$ cat src/rtl/nested_countern.sv
// Cascaded multi-level loop counter with runtime-loadable per-level max values.
// Define NESTED_COUNTERN_SAT_EN to freeze at the final state with a sticky done.
module nested_countern #(
    parameter int LEVELS = 2,
    parameter int WIDTH  = 8
) (
    input  logic                    clk,
    input  logic                    rst_n,
    input  logic                    clr,
    input  logic                    en,
    input  logic [LEVELS-1:0]       load_max,
    input  logic [LEVELS*WIDTH-1:0] max_count,
    output logic [LEVELS*WIDTH-1:0] counter,
    output logic [LEVELS-1:0]       count_start,
    output logic [LEVELS-1:0]       count_last,
    output logic [LEVELS-1:0]       count_end,
    output logic                    all_end,
    output logic                    done
);

    logic [WIDTH-1:0] cnt_q [LEVELS];
    logic [WIDTH-1:0] cnt_d [LEVELS];
    logic [WIDTH-1:0] max_q [LEVELS];
    logic [WIDTH-1:0] max_d [LEVELS];
    logic             done_q;
    logic             done_d;
    logic             carry;

    always_comb begin
        for (int i = 0; i < LEVELS; i++) begin
            counter[i*WIDTH +: WIDTH] = cnt_q[i];
            count_start[i] = (cnt_q[i] == '0);
            count_end[i]   = (cnt_q[i] >= max_q[i]);
            count_last[i]  = (max_q[i] != '0) &&
                             (cnt_q[i] == max_q[i] - WIDTH'(1));
        end
    end

    assign all_end = &count_end;
    assign done    = done_q;

    always_comb begin
        cnt_d  = cnt_q;
        max_d  = max_q;
        done_d = 1'b0;
        carry  = 1'b1;
        if (clr) begin
            for (int i = 0; i < LEVELS; i++) cnt_d[i] = '0;
        end else if (|load_max) begin
            for (int i = 0; i < LEVELS; i++) begin
                if (load_max[i]) max_d[i] = max_count[i*WIDTH +: WIDTH];
            end
        end else begin
`ifdef NESTED_COUNTERN_SAT_EN
            done_d = done_q;
            if (en && all_end) begin
                done_d = 1'b1;
            end else if (en) begin
`else
            done_d = en & all_end;
            if (en) begin
`endif
                // Each level ticks only when every inner level sits at its end.
                for (int i = 0; i < LEVELS; i++) begin
                    if (carry) cnt_d[i] = count_end[i] ? '0 : cnt_q[i] + WIDTH'(1);
                    carry = carry & count_end[i];
                end
            end
        end
    end

    always_ff @(posedge clk or negedge rst_n) begin
        if (!rst_n) begin
            for (int i = 0; i < LEVELS; i++) begin
                cnt_q[i] <= '0;
                max_q[i] <= '1;
            end
            done_q <= 1'b0;
        end else begin
            for (int i = 0; i < LEVELS; i++) begin
                cnt_q[i] <= cnt_d[i];
                max_q[i] <= max_d[i];
            end
            done_q <= done_d;
        end
    end

endmodule
$ cat config.mk
export PLATFORM = ihp-sg13g2
export DESIGN_NAME = nested_countern
export DESIGN_NICKNAME = d
export VERILOG_FILES = /design/src/rtl/nested_countern.sv
export SDC_FILE = /design/constraint.sdc
export NUM_CORES = 1
export LEC_CHECK = 0
export BUFFER_PORTS_ARGS = -buffer_cell sg13g2_buf_2
export CAP_MARGIN = 20
export CORE_MARGIN = 20
export CORE_UTILIZATION = 40
export DETAILED_ROUTE_END_ITERATION = 10
export GPL_TIMING_DRIVEN = 0
export PLACE_DENSITY = 0.59
export SLEW_MARGIN = 20
export SYNTH_ARGS = -nofsm -noshare
export SYNTH_HDL_FRONTEND = slang
export SYNTH_SLANG_ARGS = --single-unit
$ cat constraint.sdc
create_clock -name clk -period 1.7 [get_ports clk]
set_clock_uncertainty 0.2 [all_clocks]
set_input_delay 0.085 -clock clk [delete_from_list [all_inputs] [get_ports clk]]
set_output_delay 0.085 -clock clk [all_outputs]
set_load 0.1 [all_outputs]
==> metrics.md, run 1 <==
| Metric | Value |
|---|---|
| Outcome | `complete, but fails checks` |
| Failing checks | `setup timing` |
| Slew @ Worst Pin | `roughly 250 ps` |
| Mux cell area share after synthesis | `0.004583` |
| Final critical-path required period | `approximately 1700 ps` |
| Die Area | `19,460 µm²` |
| Crit path DAT | `~1400 ps` |
| Inst Count DP | `349` |
| CTS clk-pin slew, worst paths | `40 ps` |
| Worst Setup Start Kind | `flop` |
| CP top delay family | `buffers and inverters` |
| Final period util | `1.003` |
| Yosys top cell area share | `0.4084` |
| Synth Flop Type | `dfrbpq_1` |
| DRT Metal2 WL | `approximately 4800 µm` |
| DRC errors left | `0` |
| Worst-path cell chain | `buf_2 > nor2_1 > o21ai_1 > a21o_1 > a221oi_1 > buf_4 > buf_8 > buf_16 > nor2_2 > buf_8` |
| First-pass DRT Iterations | `4` |
| Final Setup Violations | `1` |
| Vias in the first global route | `2,322` |
| H-Tree Depth | `3` |
| Commonest cells in the netlist | `38 x o21ai_1, 34 x nand2_1, 33 x dfrbpq_1` |
| CTS Sinks | `33` |
| CTS tree | `done` |
| CP bufs+invs | `5` |
| Worst hold slack | `19.00 ps` |
| Die W | `139.5 µm` |
| First-pass GRT wire length | `14,340 µm` |
| Compound-cell area share of the yosys netlist | `0.1580` |
| Worst Path Required | `1410 ps` |
| Synth warnings | `1` |
| Worst r2r src | `counter[0]` |
| Post-synthesis simple-gate area fraction | `0.3195` |
| CTS max path bufs | `2` |
| Drt first-iter violations | `about 120` |
| Xor and xnor fraction of the mapped netlist area | `0.04767` |
| Via/cell ratio | `5.860` |
| Max-fanout violation count | `0` |
| Yosys top cell by area | `dfrbpq_1` |
| Post-synthesis sequential area ratio | `0.4084` |
| CP max stage delay | `190 ps` |
| Final hold violations | `0` |
| Mapped Area | `3959 µm²` |
| Critical path's slowest cell | `dfrbpq_2` |
| # nets final | `around 420` |
| Crit end category | `output port` |
| Synthesized flop and latch total | `33` |
| Number of fill cells | `545` |
| Reg2reg path depth | `10` |
| Most common cell in the netlist | `o21ai_1` |
| Hold Crit Endpoint | `max_q[9]` |
| Largest family of logic cells by synthesized area | `simple AND/OR/NAND/NOR gates` |
| Yosys cell types | `29` |
| Wire length on Metal3 | `4121 µm` |
| Mapped Avg Cell Area | `between 10 and 15 µm²` |
| GRT Util Overall | `0.06481` |
| Post-Route WL | `about 9300 µm` |
| DR WL/cell | `23.18 µm` |
| R2r setup slk | `approximately 20 ps` |
| Largest net degree at the start of global routing | `9` |
| Most common cell on crit path | `buf_8` |
| Slew headroom | `0.8990` |
| Max-cap viol count | `0` |
| Hold Path Class | `input port to flop` |
| Max Fclk | `586.4 MHz` |
| CORE AREA | `between 9000 and 10,000 µm²` |
| Starting Density | `0.4237` |
| Top post-synthesis cells by area | `dfrbpq_1 41%, o21ai_1 8.7%, nand2_1 6.2%` |
| Metal4 Routed Length | `approximately 280 µm` |
| Io pins | `46` |
| Cell count after synthesis | `281` |
| DRT antenna net count | `0` |
| Die height | `139.5 µm` |
| Initial antenna violation count | `0` |
| Total clock buffers created by CTS | `9` |
| Worst skew pair latency | `220 ps` |
| Routability cong. | `0.5026` |
| Final non-filler cell total | `about 400` |
| Row Count | `25` |
| Vias | `around 2,300` |
| Final Max Tran Viols | `0` |
| Worst hold path depth | `4` |
| Final WS setup | `-5.406 ps` |
| RSZ-0062 raised after global routing | `true` |
| CP Class | `flop to output port` |
| Area Growth Syn to Fin | `37.49%` |
| Post-DP HPWL | `6870 µm` |
| Reg2reg end | `counter[15]` |
| Lkg Pwr | `roughly 280 nW` |
| VDD IR max | `about 3.7 mV` |
| Syn Nets | `303` |
| Pwr dens | `340.4 nW/µm²` |
| Ant. Diodes | `0` |
| Clock root cell | `buf_4` |
| Share of cells above drive strength 1 | `0.2531` |
| Crit-path max FO | `8` |
| I/O Buffers | `45` |
| Hold Crit Start | `load_max[0]` |
| GRT overflow | `0` |
| Number of tapcells | `0` |
==> worst max-delay path by stage <==
stage | end | slack (ps) | cells after the start | from
floorplan | count_last[0] | -110 | 6 | max_q[11]
global placement | count_last[0] | 90 | 7 | max_q[9]
detailed placement | all_end | -180 | 11 | counter[2]
CTS | count_end[1] | -40 | 10 | counter[9]
global route | count_last[0] | -100 | 7 | max_q[10]
finish | all_end | -5 | 10 | counter[0]
==> metal layers <==
metal   vias to the layer above  GRT usage  share of wire
Metal4                        4          0          0.030
Metal1                     1254          -              -
Metal2                     1024     0.1616           0.52
Metal3                       56     0.1045           0.45
Metal5                        -          0         0.0053
==> worst min-delay path, stage by stage <==
cell and delay [ps]:
buf_2 70, nand2_1 110, nand2_1 80, o21ai_1 40
==> through the flow <==
step	power, mW	instance area, µm²	worst slack (ps)	utilization	setup TNS [ps]
2_1_floorplan	1.331	4006	-107.9	-	-107.9
3_3_place_gp	1.402	4414	94.23	0.4724	0
3_5_place_dp	1.416	4581	-178.2	0.4903	-904.4
4_1_cts	1.855	5314	-44.22	0.5687	-132.0
5_1_grt	1.928	5443	-96.28	0.5825	-388.1
6_report	1.853	5443	-5.406	0.5825	-5.406
==> sequential cells by signal, indices dropped and copies added, names as in the netlist <==
| name | count |
|---|---|
| counter | 16 |
| max_q | 16 |
| done | 1 |
==> kinds of logic (layout without fill, tap and decap cells) <==
group	count (synthesis)	in the layout
and+or+nand+nor	145	145
muxes	1	1
xor gates and xnor gates	13	13
buffers and inverters	25	143
AOI/OAI and AO/OA	64	64
DFF	33	33
==> placed cells by master, fill, tap and decap left out, types with 3 or more instances in the layout <==
cell,n
nor2b_1,6
buf_2,50
buf_4,12
dfrbpq_2,15
xor2_1,5
nor4_1,6
and2_1,10
buf_8,11
nand3_1,27
inv_1,14
a21oi_1,10
nand2_1,34
xnor2_1,8
dfrbpq_1,18
buf_16,3
a221oi_1,4
dlygate4sd3_1,20
nand4_1,7
buf_1,31
nor3_1,17
nor2_2,4
a22oi_1,9
or2_1,9
nor2_1,18
o21ai_1,38
==> report_power, final <==
part	switching [mW]	internal (mW)	total (mW)
clock network	0.197	0.206	0.403
logic	0.168	0.127	0.294
registers	0.0402	1.12	1.16
total	0.405	1.45	1.85
==> area by class of cell <==
cell class	instances	area (µm²)	share of cell area
plain buffers	16	194.1	0.03567
clock inverters	7	38.10	0.007000
repair buffers	102	1250	0.2297
clock buffers	9	130.6	0.02400
multi-input cells	223	2130	0.3913
inverters	9	56.25	0.01033
flip-flops and latches	33	1644	0.3020
==> what timing repair did <==
item                       4_1_cts  5_1_grt
hold buffers                    20        0
pin swaps                        7       11
setup buffers                    6        9
setup endpoints to repair       13       14
gates resized for setup         30       11
hold endpoints to repair        21        0
Note: power is estimated with default switching activity, not from simulation.
==> run 2: changes to the inputs <==
clock period = 2.05 ns   (was 1.7 ns; I/O delays follow)
==> metrics.md, run 2 (same netlist as run 1, synthesis figures left out) <==
| Metric | Value |
|---|---|
| DRC errors left | `0 (unchanged)` |
| Number of fill cells | `548 (+0.55%)` |
| Share of cells above drive strength 1 | `0.1823 (-0.07084)` |
| Final hold violations | `0 (unchanged)` |
| Ant. Diodes | `0 (unchanged)` |
| Outcome | `finished clean` |
| Io pins | `46 (unchanged)` |
| CORE AREA | `9344 µm² (unchanged)` |
| Max-fanout violation count | `0 (unchanged)` |
| Post-CTS Setup Inserts | `0 (-6)` |
| Die W | `139.5 µm (unchanged)` |
| Slew headroom | `0.9019 (+0.002912)` |
| Max Fclk | `517.2 MHz` |
| Slew @ Worst Pin | `246.0 ps (-7.300 ps)` |
| Crit-path max FO | `8 (unchanged)` |
| Initial antenna violation count | `0 (unchanged)` |
| R2r setup slk | `150 ps (+130 ps)` |
| Final non-filler cell total | `384 (-3.8%)` |
| Hold Path Class | `input port to async pin` |
| # nets final | `401 (-3.6%)` |
| CTS tree | `done` |
| Most common cell after layout, fill and taps aside | `buf_2` |
| Inst Count DP | `349 (unchanged)` |
| CTS Sinks | `33 (unchanged)` |
| Crit path DAT | `1630 ps (+210 ps)` |
| Area Growth Syn to Fin | `27.36%` |
| Worst skew pair latency | `230 ps (about the same)` |
| Lkg Pwr | `296.2 nW (+6.7%)` |
| Clock root cell | `buf_4` |
| Most frequent cells in the layout | `49 x buf_2, 38 x o21ai_1, 34 x nand2_1, 33 x dfrbpq_1` |
| CP Class | `flop to output port` |
| DR WL/cell | `22.84 µm (-1.5%)` |
| Final Max Tran Viols | `0 (unchanged)` |
| I/O Buffers | `45 (unchanged)` |
| Worst hold slack | `16.55 ps (-2.452 ps)` |
| Routability cong. | `0.4963 (-1.3%)` |
| Post-Route WL | `8771 µm (-5.2%)` |
| Die height | `139.5 µm (unchanged)` |
| Total clock buffers created by CTS | `9 (unchanged)` |
| Worst r2r src | `counter[1]` |
| CTS clk-pin slew, worst paths | `40 ps (about the same)` |
| Post-Route Utilization | `0.5396 (-0.04291)` |
| GRT overflow | `0 (unchanged)` |
| Reg2reg path depth | `10 (unchanged)` |
| Setup tns final | `0 ps (+5.406 ps)` |
| First-pass DRT Iterations | `5 (+1)` |
| Final period util | `0.9432` |
| Worst Setup Start Kind | `flop` |
| Largest net degree at the start of global routing | `9 (unchanged)` |
| Post-DP HPWL | `6698 µm (-2.5%)` |
| GRT Util Overall | `0.06476 (about the same)` |
| Vias | `2,317 (-0.90%)` |
| VDD IR max | `4.334 mV (+16%)` |
| Via/cell ratio | `6.034 (+3.0%)` |
| Crit end category | `output port` |
| Reg2reg end | `counter[0]` |
| Number of tapcells | `0 (unchanged)` |
| Row Count | `25 (unchanged)` |
| Drt first-iter violations | `134 (+16%)` |
| CTS max path bufs | `2 (unchanged)` |
| Final critical-path required period | `1934 ps` |
| Final Setup Violations | `0 (-1)` |
| DRT antenna net count | `0 (unchanged)` |
| Starting Density | `0.4237 (unchanged)` |
| H-Tree Depth | `3 (unchanged)` |
| Worst Path Required | `1750 ps (+340 ps)` |
| Vias in the first global route | `2,365 (+1.9%)` |
| RSZ-0062 raised after global routing | `false` |
| Die Area | `19,460 µm² (unchanged)` |
| Max-cap viol count | `0 (unchanged)` |
| First-pass GRT wire length | `14,340 µm (about the same)` |
| Pwr dens | `301.9 nW/µm² (-11%)` |
-- run 2: cell count changes in the layout (fill, tap and decap cells not counted), sizes merged --
cell         delta
buf            -14
dlygate4sd3     -1
-- run 2: report_power, final --
group / switching [mW] / total (mW) / internal, mW
Clock: 0.167 / 0.338 / 0.171
Sequential: 0.0353 / 0.956 / 0.920
Combinational: 0.135 / 0.229 / 0.0934
Total: 0.337 / 1.52 / 1.18
-- run 2: cell type report --
cell class                 instances  area, µm²  area share
buffer                            16      194.1     0.03850
sequential                        33       1617      0.3206
timing repair buffer              87      899.9      0.1785
multi-input combinational        223       2112      0.4189
clock inverter                     7      38.10    0.007557
inverter                           9      50.80     0.01008
clock buffer                       9      130.6     0.02591
-- run 2: routing by layer --
| layer | vias to the layer above | wire length [µm] | global-route usage | part of all wire |
|---|---|---|---|---|
| Metal3 | 53 | 4127 | 0.1080 | 0.47 |
| Metal1 | 1228 | - | - | - |
| Metal4 | 0 | 269 | 0 | 0.031 |
| Metal2 | 1036 | 4375 | 0.1568 | 0.50 |
| Metal5 | - | 0 | 0 | 0 |
-- run 2: timing repair --
action,in CTS,in global routing
pin swaps,0,1
hold buffers,19,0
hold endpoints to repair,21,0
cloned,0,0
gates resized for setup,1,3
setup endpoints to repair,1,2
-- run 2: worst max path at each step --
stage,slack [ps],startpoint,endpoint
final,120,counter[1],all_end
after global routing,0.5,counter[1],all_end
after CTS,10,counter[1],all_end
after detailed placement,230,counter[1],all_end
after global placement,430,max_q[10],count_last[0]
after floorplan,50,counter[11],count_last[1]
-- run 2: stage by stage --
stage	setup WS, ps	total power, mW	cell area, µm²
floorplan	48.93	1.100	3974
global placement	433.9	1.159	4382
detailed placement	231.1	1.170	4549
CTS	11.95	1.532	5033
global route	0.4685	1.586	5042
finish	116.5	1.522	5042
-- run 2: worst max-delay path: stages, from the launching register on --
cell	delay [ps]
dfrbpq_1	180
buf_4	80
buf_1	150
a22oi_1	120
o21ai_1	60
a21o_1	120
a221oi_1	130
buf_4	160
buf_8	80
buf_2	130
nor2_2	50
buf_4	140
==> run 3: changes to the inputs <==
CORE_UTILIZATION = 61   (was 40)
PLACE_DENSITY = 0.86   (was 0.59)
==> metrics.md, run 3 (same netlist as run 1, synthesis figures left out) <==
| Metric | Value |
|---|---|
| Outcome | `finished clean` |
| H-Tree Depth | `3 (unchanged)` |
| DP Area | `4549 µm² (unchanged)` |
| Worst r2r src | `counter[1]` |
| CTS Sinks | `33 (unchanged)` |
| Post-Route Utilization | `0.8326 (+0.2930)` |
| Most frequent cells in the layout | `51 x buf_2, 38 x o21ai_1, 34 x nand2_1, 33 x dfrbpq_1, 27 x nand3_1` |
| Worst Setup Start Kind | `flop` |
| Max-fanout violation count | `0 (unchanged)` |
| Hold Path Class | `input port to flop` |
| Initial antenna violation count | `0 (unchanged)` |
| I/O Buffers | `45 (unchanged)` |
| Max-cap viol count | `0 (unchanged)` |
| Hold Crit Start | `load_max[0]` |
| GRT Util Overall | `0.08715 (+0.02239)` |
| # nets final | `401 (unchanged)` |
| Most common cell after layout, fill and taps aside | `buf_2` |
| Setup tns final | `0 ps (unchanged)` |
| CTS tree | `done` |
| Area Growth Syn to Fin | `27.45% (about the same)` |
| Slew @ Worst Pin | `251.5 ps (+5.455 ps)` |
| Hold Crit Endpoint | `max_q[9]` |
| Vias in the first global route | `2,345 (-0.85%)` |
| Total clock buffers created by CTS | `9 (unchanged)` |
| GRT Metal2 Usage | `0.2317 (+0.07495)` |
| DR WL/cell | `23.10 µm (+1.1%)` |
| CP Class | `flop to output port` |
| Post-CTS Setup Inserts | `0 (unchanged)` |
| DRC errors left | `0 (unchanged)` |
| DRT antenna net count | `0 (unchanged)` |
| Crit-path max FO | `8 (unchanged)` |
| Post-route cell area | `5046 µm² (about the same)` |
| Worst skew pair latency | `220 ps (about the same)` |
| Routability cong. | `0.5031 (+1.4%)` |
| Final critical-path required period | `1922 ps (-11.52 ps)` |
| Row Count | `20 (-20%)` |
| Final Max Tran Viols | `0 (unchanged)` |
| Via/cell ratio | `6.279 (+4.1%)` |
| Worst hold path depth | `4` |
| CTS clk-pin slew, worst paths | `40 ps (about the same)` |
| Die Area | `14,530 µm² (-25%)` |
| Drt first-iter violations | `140 (+4.5%)` |
| CTS max path bufs | `2 (unchanged)` |
| First-pass GRT wire length | `14,040 µm (-2.1%)` |
| Reg2reg end | `counter[0]` |
| Io pins | `46 (unchanged)` |
| Lkg Pwr | `101.4 nW (-66%)` |
| R2r setup slk | `150 ps (about the same)` |
| VDD IR max | `4.168 mV (-3.8%)` |
| Die height | `120.6 µm (-14%)` |
| Post-DP HPWL | `6321 µm (-5.6%)` |
| Crit path DAT | `1620 ps (about the same)` |
| Final hold violations | `0 (unchanged)` |
| Crit end category | `output port` |
| GRT overflow | `0 (unchanged)` |
| Post-Route WL | `8869 µm (+1.1%)` |
| Metal4 usage | `0.0003334 (+0.0003334)` |
| Die W | `120.6 µm (-14%)` |
| RSZ-0062 raised after global routing | `false` |
| Vias | `2,411 (+4.1%)` |
| Number of tapcells | `0 (unchanged)` |
| Pwr dens | `302.7 nW/µm² (+0.26%)` |
| Share of cells above drive strength 1 | `0.1875 (+0.005208)` |
| Ant. Diodes | `0 (unchanged)` |
| Grt Metal3 use | `0.1296 (+0.02161)` |
| First-pass DRT Iterations | `4 (-1)` |
| Starting Density | `0.6533 (+0.2296)` |
| Reg2reg path depth | `10 (unchanged)` |
| Worst Path Required | `1750 ps (about the same)` |
| CORE AREA | `6060 µm² (-35%)` |
| Layer with the highest usage | `Metal2` |
| Worst hold slack | `36.59 ps (+20.05 ps)` |
| Final Setup Violations | `0 (unchanged)` |
| Largest net degree at the start of global routing | `9 (unchanged)` |
| Final period util | `0.9376 (-0.005620)` |
| Max Fclk | `520.3 MHz (+0.60%)` |
| Clock root cell | `buf_4` |
| Slew headroom | `0.8997 (-0.002175)` |
==> run 3: final cells by class <==
class                      instances  area [µm²]
clock inverter                     7       38.10
sequential                        33        1617
timing repair buffer              87       903.6
fill                             235        1014
clock buffer                       9       130.6
inverter                           9       50.80
multi-input combinational        223        2112
buffer                            16       194.1
==> run 3: stage by stage <==
step                      std cells  setup WS (ps)  total power [mW]
after floorplan                 281          48.93             1.100
after global placement          326          445.2             1.152
after detailed placement        349          223.1             1.166
after CTS                       384          14.38             1.517
after global routing            384          22.34             1.587
final                           384          128.0             1.527
==> run 3: layer usage <==
layer   wire length [µm]  vias to the layer above
Metal5                 0                        -
Metal4               321                        0
Metal3              3889                       63
Metal2              4658                     1116
Metal1                 -                     1232
==> run 3: power by group <==
part	internal, mW	switching [mW]	total, mW
sequential	0.920	0.0342	0.955
clock	0.171	0.168	0.339
combinational	0.0938	0.140	0.234
==> run 3: what timing repair did <==
action,in CTS,in global routing
hold endpoints to repair,21,0
setup endpoints to repair,1,2
gates cloned,0,0
pin swaps,0,0
hold buffers,19,0
resized for setup,1,5
==> run 3: worst max-delay path by stage <==
stage | start | slack, ps | cells past startpoint | endpoint
global route | counter[9] | 20 | 10 | count_end[1]
CTS | counter[2] | 10 | 11 | all_end
floorplan | counter[11] | 50 | 7 | count_last[1]
detailed placement | counter[2] | 220 | 11 | all_end
global placement | max_q[10] | 450 | 7 | count_last[0]
finish | counter[1] | 130 | 11 | all_end
==> run 3: worst max-delay path, stage by stage, from the launching register on <==
cell	delay [ps]
dfrbpq_1	180
buf_4	80
buf_2	110
a22oi_1	100
o21ai_1	70
a21o_1	120
a221oi_1	160
buf_4	170
buf_8	80
buf_2	120
nor2_2	50
buf_4	140
